### src/rtl/ws_pe_pkg.sv
// Shared types and clamp helpers for the weight-stationary MAC processing element.
package ws_pe_pkg;

  // Widest accumulator the clamp helpers can describe.
  localparam int unsigned SAT_MAX_W = 64;

  // Direction of an accumulate overflow.
  typedef enum logic [1:0] {
    OVF_NONE = 2'd0,
    OVF_POS  = 2'd1,
    OVF_NEG  = 2'd2
  } ovf_kind_e;

  // Largest representable value of a width-bit accumulator, right-aligned in SAT_MAX_W bits.
  function automatic logic [SAT_MAX_W-1:0] sat_max(input int unsigned width,
                                                   input logic        is_signed);
    logic [SAT_MAX_W-1:0] ones;
    logic [SAT_MAX_W-1:0] res;
    ones = '1;
    if (is_signed) begin
      res = ones >> (SAT_MAX_W - width + 1);
    end else begin
      res = ones >> (SAT_MAX_W - width);
    end
    return res;
  endfunction

  // Smallest representable value of a width-bit accumulator as a width-bit pattern.
  function automatic logic [SAT_MAX_W-1:0] sat_min(input int unsigned width,
                                                   input logic        is_signed);
    logic [SAT_MAX_W-1:0] res;
    res = '0;
    if (is_signed) begin
      res = SAT_MAX_W'(1) << (width - 1);
    end
    return res;
  endfunction

endpackage

### src/rtl/ws_sat_add.sv
// Combinational ACC_W adder with overflow classification and optional clamping.
module ws_sat_add
  import ws_pe_pkg::*;
#(
  parameter int unsigned ACC_W  = 16,
  parameter bit          SAT_EN = 1'b1
) (
  input  logic [ACC_W-1:0] a_i,
  input  logic [ACC_W-1:0] b_i,
  input  logic             signed_i,
  output logic [ACC_W-1:0] sum_c_o,
  output ovf_kind_e        ovf_kind_c_o
);

  logic [ACC_W:0] raw_sum;
  logic           a_msb;
  logic           b_msb;
  logic           r_msb;

  // Full-width sum keeps the carry for the unsigned overflow test.
  always_comb begin
    raw_sum = {1'b0, a_i} + {1'b0, b_i};
    a_msb   = a_i[ACC_W-1];
    b_msb   = b_i[ACC_W-1];
    r_msb   = raw_sum[ACC_W-1];
  end

  // Classify overflow: carry-out when unsigned, sign flip of like-signed operands when signed.
  always_comb begin
    ovf_kind_c_o = OVF_NONE;
    if (signed_i) begin
      if ((a_msb == b_msb) && (r_msb != a_msb)) begin
        ovf_kind_c_o = a_msb ? OVF_NEG : OVF_POS;
      end
    end else if (raw_sum[ACC_W]) begin
      ovf_kind_c_o = OVF_POS;
    end
  end

  // Clamp to the representable range when saturation is enabled, otherwise wrap.
  always_comb begin
    sum_c_o = raw_sum[ACC_W-1:0];
    if (SAT_EN) begin
      if (ovf_kind_c_o == OVF_POS) begin
        sum_c_o = ACC_W'(sat_max(ACC_W, signed_i));
      end else if (ovf_kind_c_o == OVF_NEG) begin
        sum_c_o = ACC_W'(sat_min(ACC_W, signed_i));
      end
    end
  end

endmodule

### src/rtl/ws_mac_pe_dbuf.sv
// Weight-stationary systolic PE with double-buffered weights, sat/wrap accumulate and stats.
module ws_mac_pe_dbuf
  import ws_pe_pkg::*;
#(
  parameter int unsigned DATA_W = 8,
  parameter int unsigned WT_W   = 8,
  parameter int unsigned ACC_W  = 16,
  parameter bit          SAT_EN = 1'b1,
  parameter int unsigned CNT_W  = 16
) (
  input  logic              clk,
  input  logic              reset,
  input  logic [DATA_W-1:0] data_in,
  input  logic              valid_in,
  input  logic [ACC_W-1:0]  acc_in,
  input  logic [WT_W-1:0]   wt_in,
  input  logic              wt_load,
  input  logic              wt_swap,
  input  logic              signed_mode,
  input  logic              clr_stat,
  output logic [DATA_W-1:0] data_out,
  output logic              valid_out,
  output logic [ACC_W-1:0]  acc_out,
  output logic [WT_W-1:0]   wt_out,
  output logic [CNT_W-1:0]  mac_cnt,
  output logic              ovf_flag
);

  localparam int unsigned PROD_W = DATA_W + WT_W;

  // The accumulator must hold a full product without truncation.
  generate
    if (ACC_W < PROD_W) begin : g_acc_w_chk
      $error("ws_mac_pe_dbuf: ACC_W must be >= DATA_W + WT_W");
    end
  endgenerate

  logic [WT_W-1:0]          wt_sh_q,  wt_sh_d;
  logic [WT_W-1:0]          wt_act_q, wt_act_d;
  logic [DATA_W-1:0]        data_q,   data_d;
  logic                     valid_q,  valid_d;
  logic [ACC_W-1:0]         acc_q,    acc_d;
  logic [CNT_W-1:0]         cnt_q,    cnt_d;
  logic                     ovf_q,    ovf_d;

  logic signed [PROD_W-1:0] prod_s;
  logic [PROD_W-1:0]        prod_u;
  logic [ACC_W-1:0]         prod_ext;
  logic [ACC_W-1:0]         sum_c;
  ovf_kind_e                ovf_kind_c;

  // Product against the currently active weight, extended per this cycle's mode.
  always_comb begin
    prod_s   = PROD_W'($signed(data_in)) * PROD_W'($signed(wt_act_q));
    prod_u   = PROD_W'(data_in) * PROD_W'(wt_act_q);
    prod_ext = signed_mode ? ACC_W'(prod_s) : ACC_W'(prod_u);
  end

  ws_sat_add #(
    .ACC_W  (ACC_W),
    .SAT_EN (SAT_EN)
  ) u_sat_add (
    .a_i          (acc_in),
    .b_i          (prod_ext),
    .signed_i     (signed_mode),
    .sum_c_o      (sum_c),
    .ovf_kind_c_o (ovf_kind_c)
  );

  // Next-state: weight double buffer, systolic pass-through and statistics.
  always_comb begin
    wt_sh_d  = wt_sh_q;
    wt_act_d = wt_act_q;
    data_d   = data_in;
    valid_d  = valid_in;
    acc_d    = acc_in;
    cnt_d    = cnt_q;
    ovf_d    = ovf_q;

    // Swap reads the pre-edge shadow, so load and swap together hand over the old value.
    if (wt_load) begin
      wt_sh_d = wt_in;
    end
    if (wt_swap) begin
      wt_act_d = wt_sh_q;
    end

    if (valid_in) begin
      acc_d = sum_c;
    end

    // Clear wins over a concurrent MAC.
    if (clr_stat) begin
      cnt_d = '0;
      ovf_d = 1'b0;
    end else if (valid_in) begin
      cnt_d = cnt_q + CNT_W'(1);
      if (ovf_kind_c != OVF_NONE) begin
        ovf_d = 1'b1;
      end
    end
  end

  // State register with asynchronous active-low clear.
  always_ff @(posedge clk or negedge reset) begin
    if (!reset) begin
      wt_sh_q  <= '0;
      wt_act_q <= '0;
      data_q   <= '0;
      valid_q  <= 1'b0;
      acc_q    <= '0;
      cnt_q    <= '0;
      ovf_q    <= 1'b0;
    end else begin
      wt_sh_q  <= wt_sh_d;
      wt_act_q <= wt_act_d;
      data_q   <= data_d;
      valid_q  <= valid_d;
      acc_q    <= acc_d;
      cnt_q    <= cnt_d;
      ovf_q    <= ovf_d;
    end
  end

  assign data_out  = data_q;
  assign valid_out = valid_q;
  assign acc_out   = acc_q;
  assign wt_out    = wt_sh_q;
  assign mac_cnt   = cnt_q;
  assign ovf_flag  = ovf_q;

endmodule

### config.mk
export PLATFORM = asap7
export DESIGN_NAME = ws_mac_pe_dbuf
export DESIGN_NICKNAME = d
export VERILOG_FILES = /design/src/rtl/ws_pe_pkg.sv /design/src/rtl/ws_sat_add.sv /design/src/rtl/ws_mac_pe_dbuf.sv
export SDC_FILE = /design/constraint.sdc
export NUM_CORES = 1
export LEC_CHECK = 0
export BUFFER_PORTS_ARGS = -buffer_cell BUFx2_ASAP7_75t_R
export CAP_MARGIN = 40
export CORE_ASPECT_RATIO = 1.75
export CORE_MARGIN = 1.2
export CORE_UTILIZATION = 35
export CORNER = WC
export CTS_CLUSTER_SIZE = 20
export DETAILED_ROUTE_END_ITERATION = 6
export HOLD_SLACK_MARGIN = 2.0
export PLACE_DENSITY_LB_ADDON = 0.2
export RECOVER_POWER = 100
export REMOVE_ABC_BUFFERS = 1
export SLEW_MARGIN = 20
export SYNTH_ARGS = -nofsm -noshare
export SYNTH_HDL_FRONTEND = slang
export SYNTH_SLANG_ARGS = --single-unit
### constraint.sdc
# times in ps, capacitances in fF
create_clock -name clk -period 1795 [get_ports clk]
set_clock_uncertainty 10 [all_clocks]
set_input_delay 89.75 -clock clk [delete_from_list [all_inputs] [get_ports clk]]
set_output_delay 89.75 -clock clk [all_outputs]
set_load 1 [all_outputs]
==> results of run 1 <==
==> worst max-delay path by stage <==
stage	endpoint	slack, ps	depth (start not counted)
3_5_place_dp	acc_out[15]	160	23
6_report	acc_out[9]	160	23
4_1_cts	acc_out[15]	158	23
2_1_floorplan	acc_out[10]	251	23
3_3_place_gp	acc_out[15]	186	23
5_1_grt	acc_out[15]	101	23
==> kinds of logic after synthesis <==
logic type,Yosys count,synth area share [%]
flip-flops,58,19.07
buffers and inverters,182,8.813
XOR/XNOR,123,17.11
adder cells (fa/ha/maj),95,14.10
other,1,0.03793
AO/OA/AOI/OAI,169,18.88
AND/OR/NAND/NOR,278,22.00
==> layout by cell type (no fill, tap or decap), types with 35 or more instances in the layout <==
| cell type | instances |
|---|---|
| INVx1 | 131 |
| BUFx2 | 94 |
| XNOR2x2 | 91 |
| AND2x2 | 78 |
| DFFASRHQNx1 | 58 |
| TIEHIx1 | 58 |
| FAx1 | 52 |
| NAND2x1 | 48 |
| MAJx2 | 43 |
| OR2x2 | 35 |
==> cell usage after synthesis, types with 30 or more instances <==
cell type	count
DFFASRHQNx1	58
AO21x1	34
BUFx2	36
INVx1	129
NOR2x1	30
FAx1	52
NAND2x1	48
XNOR2x2	91
MAJx2	43
OR2x2	35
XOR2x2	32
AND2x2	78
==> metal layers <==
layer / part of all wire [%] / track usage [%] / wire, microns / up-vias
M1: - / - / - / 3033
M2: 34 / 13.07 / 827 / 4399
M3: 58 / 17.24 / 1439 / 213
M4: 4.1 / 1.572 / 102 / 44
M5: 3.9 / 2.570 / 97 / 0
M6: 0 / 0 / 0 / 0
M7: 0 / 0 / 0 / -
==> state kept, by name, indices dropped and copies added (netlist names) <==
signal	count
acc_out	16
data_out	8
ovf_flag	1
wt_act_q	8
wt_out	8
valid_out	1
mac_cnt	16
==> area by class of cell <==
type,count,share of cell area [%]
tie cells,58,1.984
clock buffers,11,1.528
flip-flops and latches,58,17.19
multi-input cells,665,65.01
repair buffers,94,5.359
inverters,133,4.572
clock inverters,5,0.3421
well taps,176,4.014
==> worst max-delay path: cells and delay by family (launching register included) <==
kind / cells / cell delay, ps
compound gates: 6 / 420
xor+xnor: 5 / 312
fa+ha+maj: 4 / 297
buf+inv: 2 / 122
flops: 1 / 124
simple gates: 6 / 331
==> through the flow <==
stage	utilization (%)	worst slack, ps	area (sq um)	hold slack [ps]	total power, mW
after floorplan	-	251.2	113.5	51.50	0.4177
after global placement	38.62	185.7	125.4	79.14	0.4574
after detailed placement	38.62	159.8	125.4	79.09	0.4599
after CTS	39.36	158.4	127.8	10.99	0.4913
after global routing	39.39	100.8	127.9	9.844	0.5113
final	39.39	160.3	127.9	16.11	0.4858
==> power groups by stage <==
stage | combinational, mW | sequential (mW) | clock (mW)
after floorplan | 0.381 | 0.0367 | 0
after global routing | 0.442 | 0.0369 | 0.0327
after CTS | 0.423 | 0.0367 | 0.0318
after detailed placement | 0.423 | 0.0372 | 0
final | 0.419 | 0.0365 | 0.0307
after global placement | 0.420 | 0.0372 | 0
==> run metrics, run 1 <==
status=finished clean; Worst Hold Depth=2; share of cells above drive strength 1=46.58%; Yosys top cell by area=DFFASRHQNx1; sequential cell area=21.99 sq um; Die X=approximately 16 microns; top cell type's share of synthesized area=a little under a fifth; r2r endpoint=acc_out[9]; CTS sink cnt=58; post-cts hold buffer count=0; Clock power frac=about 6.3%; Setup Buffers After CTS=0; power per cell area=~3800 nW/um^2; Worst Path Max Fanout=15; routed vias=just under 8000; number of global-route vias before repair=7620; fin nets=approximately 1100; multi-input logic area=between 80 and 90 sq um; Skew-Pair Late Insertion Delay=79 ps; Core ar.=between 300 and 400 sq um; CP cell instances=INVx1 -> AND2x2 -> INVx1 -> FAx1 -> XNOR2x2 -> XNOR2x2 -> XOR2x2 -> XNOR2x2 -> FAx1 -> XNOR2x2 -> OR3x1 -> OR4x1 -> OA21x2 -> NAND2x1 -> AOI221x1 -> OA211x2 -> OR4x1 -> MAJx2 -> MAJx2 -> AO32x1 -> OA31x2 -> OR3x1 -> OA211x2; top_reg_cell synth=DFFASRHQNx1; mapped cell area=between 100 and 150 sq um; WL/cell=between 2 and 2.5 microns; fin crit share=approximately nine tenths; most used cell, CP=XNOR2x2; Switch Pwr=approximately 0.21 mW; Comb power frac=86.2%; largest net degree at the start of global routing=35; slew margin rel.=around 38%; RSZ-0062 raised after global routing=no; Final HPWL DP=~2100 microns; Final Non-Filler Cells=1200; switching share of power=a little over two fifths; drc violations=0; Root Buffer=BUFx8; Final Hold Viols=0; CP max-delay cell=DFFASRHQNx1; Die Ht=approximately 26 microns; Final min period=roughly 1600 ps; reg2reg path depth=23; ANT cells=0; PortBufs=roughly 90; Final Max Tran Viols=0; CTS clk-pin slew, worst paths=~23 ps; GRT Residual Overflow=0; slowest cell delay on critical path=around 120 ps; first-pass GRT wire length=3918 microns; clock tree from TritonCTS=done; synth warn=1; total die area=between 400 and 500 sq um; Reg power frac=7.5%; Synth cell types=between 40 and 50; dpl cells=1182; Rows=88; Final Setup Violations=0; Hold Path Class=in2reg; WP data required=around 1900 ps; Critical path origin=wt_act_q[1]; top-level I/O count=slightly below 90; Hold Startpoint=clr_stat; # Max-Cap Violations=0; WL final=between 2000 and 2500 microns; post-cts sizing count=0; Post-DRT Antenna Nets=0; kind of critical path=reg2reg; GRT Total Usage=7.199%; Critical Path Sink Type=flop; Fin Setup TNS=0 ps; drt initial violations=roughly 150; synth-to-layout area growth=10.89%; Worst VDD drop=1.631 mV; post-synthesis sequential area ratio=between 10% and 20%; largest cells by area after synthesis=DFFASRHQNx1 (19%), XNOR2x2 (13%), FAx1 (9.2%), AND2x2 (5.9%), INVx1 (4.9%); CTS H-tree lvls=3; Via density=~6.4; Mapped Cells=approximately 900; fillcell total=1688; Critical R2R Launch=wt_act_q[1]; Initial Util=between 30% and 40%; Least-Margin Pin Slew=between 150 and 200 ps; asr flop ratio synth=100.0%; crit path DAT=~1700 ps; CTS Buf Count=9; Fmax=611.7 MHz; Synth Register Bits=58; WHS Endpoint=ovf_flag; Worst setup SP type=flop; Placer Congestion=approximately 0.55; Initial DRT Pass Iterations=4; R2R setup slack=between 150 and 200 ps; Mean Syn Cell Area=0.1273 sq um; Max clock buf depth=2; static leakage=between 1000 and 1500 nW; cell internal pwr=about 0.28 mW
(Power assumes the default switching activity.)
==> run 2: changes to the inputs <==
RECOVER_POWER = unset   (was 100)
==> run 2 against run 1 <==
Net effect: sequential power is essentially flat; die area is the same; clock power about the same; non-clock buffer count stayed put; final area increased by 0.24%; via count barely moved.
==> run metrics, run 2 (same netlist as run 1, synthesis figures left out) <==
Max clock buf depth=2; top-level I/O count=just under 90; cell internal pwr=about 0.28 mW; fillcell total=about 1700; largest net degree at the start of global routing=35; WL/cell=between 2 and 2.5 microns; Clock power frac=around 6.3%; post-cts hold buffer count=0; DP Area=around 130 sq um; fin nets=1110; status=finished clean; number of global-route vias before repair=between 7000 and 8000; post-cts sizing count=0; clock tree from TritonCTS=done; # Max-Cap Violations=0; Rows=88; slowest cell delay on critical path=roughly 120 ps; overall power=slightly below 0.5 mW; Top Family by Delay on Critical Path=compound AO/OA/AOI/OAI gates; Worst setup SP type=flop; CTS H-tree lvls=3; Fin Setup TNS=0 ps; Die Ht=approximately 26 microns; Final Non-Filler Cells=1200; drt initial violations=between 100 and 150; Final min period=1635 ps; synth-to-layout area growth=11.15%; Final HPWL DP=2112 microns; Post-DRT Antenna Nets=0; Placer Congestion=0.5544; Reg power frac=7.5%; Critical Path Sink Type=flop; ANT cells=0; DR WL M3=1439 microns; M2 WL=828 microns; crit path DAT=1692 ps; Min Hold Slack=15.36 ps; drc violations=0; Worst VDD drop=about 1.6 mV; Final Setup Violations=0; Die X=16.12 microns; total die area=425.8 sq um; most common cell after layout, fill and taps aside=INVx1; first-pass GRT wire length=around 3900 microns; dpl cells=1182; reg2reg path depth=23; CTS sink cnt=58; kind of critical path=reg2reg; Final Max Tran Viols=0; Hold Path Class=in2async; Final Hold Viols=0; most used cell, CP=XNOR2x2; PortBufs=a little under 90; Finished Cell Area=about 130 sq um; CTS clk-pin slew, worst paths=23 ps; fin crit share=between 90 and 100%; GRT Total Usage=7.199%; Worst Path Max Fanout=15; CTS Buf Count=9; Via density=roughly 6.4; Setup Buffers After CTS=0; Root Buffer=BUFx8; RSZ-0062 raised after global routing=no; Least-Margin Pin Slew=~200 ps; routed vias=7694; WL final=roughly 2500 microns; share of cells above drive strength 1=roughly 47%; Fmax=611.7 MHz; Switch Pwr=between 0.2 and 0.25 mW; Comb power frac=86.2%; Crit. path cell count=23; static leakage=about 1200 nW; CP cell instances=INVx1 -> AND2x2 -> INVx1 -> FAx1 -> XNOR2x2 -> XNOR2x2 -> XOR2x2 -> XNOR2x2 -> FAx1 -> XNOR2x2 -> OR3x1 -> OR4x1 -> OA21x2 -> NAND2x1 -> AOI221x1 -> OA211x2 -> OR4x1 -> MAJx2 -> MAJx2 -> AO32x1 -> OA31x2 -> OR3x1 -> OA211x2; WP data required=around 1900 ps; Initial Util=35.52%; switching share of power=a little over two fifths; power per cell area=3792 nW/um^2; Initial DRT Pass Iterations=4; routed wl M4=a little over 100 microns; GRT Residual Overflow=0; Core ar.=between 300 and 400 sq um; CP Buf/Inv Count=2; commonest cells after routing, fill and taps aside=INVx1 (129), XNOR2x2 (91), BUFx2 (91), AND2x2 (78); slew margin rel.=a little under two fifths; CP max-delay cell=DFFASRHQNx1; Skew-Pair Late Insertion Delay=79 ps
-- run 2: changes by cell type in the layout (fill, tap and decap cells not counted) --
cell / delta
BUFx10: +2
BUFx2: -3
BUFx3: +1
INVx1: -2
INVx2: +2
-- run 2: power by group through the flow --
| stage | Sequential, mW | Clock (mW) | Combinational [mW] |
|---|---|---|---|
| global placement | 0.0372 | 0 | 0.420 |
| floorplan | 0.0367 | 0 | 0.381 |
| detailed placement | 0.0372 | 0 | 0.423 |
| finish | 0.0365 | 0.0307 | 0.419 |
| CTS | 0.0367 | 0.0318 | 0.423 |
| global route | 0.0370 | 0.0327 | 0.442 |
-- run 2: path summary, 6_finish.rpt --
check | from | endpoint | slack (ps)
max | wt_act_q[1] | acc_out[9] | 160
min | reset | data_out[0] | 15
max reg2reg | wt_act_q[1] | acc_out[9] | 160
min reg2reg | ovf_flag | ovf_flag | 76
max in group asynchronous | reset | mac_cnt[2] | 1574
min in group clk | clr_stat | ovf_flag | 16
-- run 2: layout make-up --
class | count | area, sq um | share of cell area (%)
multi-input cells | 665 | 83.12 | 64.85
flip-flops and latches | 58 | 21.99 | 17.15
repair buffers | 94 | 7.130 | 5.562
inverters | 133 | 5.876 | 4.584
well taps | 176 | 5.132 | 4.004
tie cells | 58 | 2.537 | 1.979
clock buffers | 11 | 1.954 | 1.524
clock inverters | 5 | 0.4374 | 0.3413
-- run 2: per-layer routing --
layer  vias up  global-route usage (%)  share of wire (%)
M3         213                   17.24                 58
M5           0                   2.570                3.9
M6           0                       0                  0
M1        3033                       -                  -
M2        4404                   13.07                 34
M7           -                       0                  0
M4          44                   1.572                4.1
-- run 2: per-stage QoR --
stage	util (%)	setup WS, ps
final	39.49	160.2
after CTS	39.36	158.4
after floorplan	-	251.2
after detailed placement	38.62	159.8
after global placement	38.62	185.7
after global routing	39.49	100.8
==> run 3: changes to the inputs <==
ABC_AREA = 1   (was unset)
==> run 3 against run 2 <==
Net effect: first-iteration DRC count down 17%; flip-flop and latch count is the same; utilization rose by 0.37 points; critical path type unchanged; clock power increased by 9.8%; die area increased by 2.4%; power fell by 31%.
==> run metrics, run 3 <==
CTS H-tree lvls=3; fillcell total=between 1500 and 2000; Worst setup SP type=flop; Initial Util=a little over a third; drc violations=0; Fin Setup TNS=0 ps; mapped cell area=118.4 sq um; CTS Buf Count=9; crit path DAT=around 1500 ps; commonest cells in the netlist=INVx1 (193), NOR2x1 (117), XOR2x2 (93); Worst VDD drop=around 0.77 mV; first-pass GRT wire length=between 3000 and 4000 microns; largest cells by area after synthesis=DFFASRHQNx1 (19%), XOR2x2 (13%), FAx1 (9.0%), NOR2x1 (8.6%), INVx1 (7.1%); number of global-route vias before repair=7692; most instantiated library cell after synthesis=INVx1; Crit. path cell count=29; RSZ-0062 raised after global routing=no; Final min period=roughly 1400 ps; Fmax=691.0 MHz; GRT Residual Overflow=0; Placer Congestion=around 0.54; post-cts sizing count=0; Root Buffer=BUFx8; Max clock buf depth=2; reg2reg path depth=29; Setup Buffers After CTS=0; # Max-Cap Violations=0; post-cts hold buffer count=0; top cell type's share of synthesized area=between 10% and 20%; clock tree from TritonCTS=done; kind of critical path=reg2reg; ANT cells=0; Yosys top cell by area=DFFASRHQNx1; synth-to-layout area growth=11.79%; largest net degree at the start of global routing=33; slowest cell delay on critical path=~170 ps; power per cell area=approximately 2500 nW/um^2; Via density=roughly 5.9; WL final=between 2000 and 2500 microns; Hold Path Class=in2async; Final Max Tran Viols=0; Worst Path Max Fanout=10; Final Hold Viols=0; synth warn=1; share of cells above drive strength 1=28.51%; asr flop ratio synth=100.0%; Mean Syn Cell Area=roughly 0.12 sq um; top_reg_cell synth=DFFASRHQNx1; CP max-delay cell=FAx1; CTS sink cnt=58; DP Area=129.8 sq um; Final Setup Violations=0; total die area=about 440 sq um; Initial DRT Pass Iterations=3; Core ar.=332.2 sq um; most common cell after layout, fill and taps aside=INVx1; GRT Total Usage=6.710%; Top Family by Delay on Critical Path=adder cells; Final Non-Filler Cells=roughly 1300; fin nets=about 1200; fin util=roughly 40%; status=finished clean; slew margin rel.=just under 30%; Min Hold Slack=10.41 ps; Least-Margin Pin Slew=227.3 ps; WL/cell=between 1.5 and 2 microns; drt initial violations=around 120; Final HPWL DP=between 2000 and 2500 microns; routed vias=between 7000 and 8000; Rows=roughly 90; post-synthesis sequential area ratio=~19%; Die Ht=about 27 microns; Finished Cell Area=around 130 sq um; PortBufs=88; commonest cells after routing, fill and taps aside=INVx1 (192), NOR2x1 (117), XOR2x2 (93), BUFx2 (92), NAND2x1 (89); Mapped Cells=1000; Post-DRT Antenna Nets=0; Synth cell types=40; dpl cells=about 1300; WP data required=1825 ps; most used cell, CP=OAI21x1; Die X=roughly 16 microns; Skew-Pair Late Insertion Delay=79 ps; CTS clk-pin slew, worst paths=21 ps; Synth Register Bits=between 50 and 60; fin crit share=roughly four fifths; top-level I/O count=89; CP Buf/Inv Count=6; Critical Path Sink Type=flop; static leakage=1272 nW
[run 3: layout make-up]
type	count	area, sq um	area share [%]
clock buffers	14	2.435	1.839
clock inverters	2	0.1750	0.1322
inverters	209	9.608	7.258
multi-input cells	698	83.50	63.07
flip-flops and latches	58	21.99	16.61
well taps	178	5.190	3.921
tie cells	58	2.537	1.916
repair buffers	94	6.955	5.253
[run 3: worst paths after layout]
check	to	startpoint	slack [ps]
setup / recovery	acc_out[6]	wt_act_q[3]	348
setup reg to reg	acc_out[6]	wt_act_q[3]	348
hold reg to reg	ovf_flag	ovf_flag	75
max in group asynchronous	acc_out[6]	reset	1587
min in group clk	data_out[5]	data_in[5]	16
hold / removal	valid_out	reset	10
[run 3: power by group]
part           internal [mW]  switching [mW]
clock network         0.0210          0.0126
registers             0.0316         0.00348
logic                  0.120           0.144
[run 3: worst reg2reg max path, delay by kind of cell (launching register included)]
family          cells  stage delay [ps]
fa+ha+maj           5              457
flops               1              156
compound gates     10              311
simple gates        8              267
buf+inv             6              208
[run 3: per-stage QoR]
stage	setup slack (ps)	total power, mW
after global placement	346.6	0.3012
final	347.8	0.3338
after CTS	339.4	0.3378
after global routing	284.0	0.3522
after floorplan	351.3	0.2750
after detailed placement	340.5	0.3035
[run 3: kinds of logic (layout without fill, tap and decap cells)]
kind of cell	count (synthesis)	after routing	synth area share (%)
AOI/OAI and AO/OA	195	195	18.74
xor gates and xnor gates	101	101	13.68
adders and majority gates	81	81	12.18
buffers and inverters	243	319	10.88
DFF	58	58	18.57
other	1	58	0.03694
and+or+nand+nor	321	321	25.92
[run 3: layer usage]
metal  track usage (%)  vias to the layer above  wire length, microns
M1                   -                     3180                     -
M2               12.82                     4337                   782
M3               15.82                      189                  1321
M4               1.697                       30                   122
M5               1.810                        0                    54
M6                   0                        0                     0
M7                   0                        -                     0
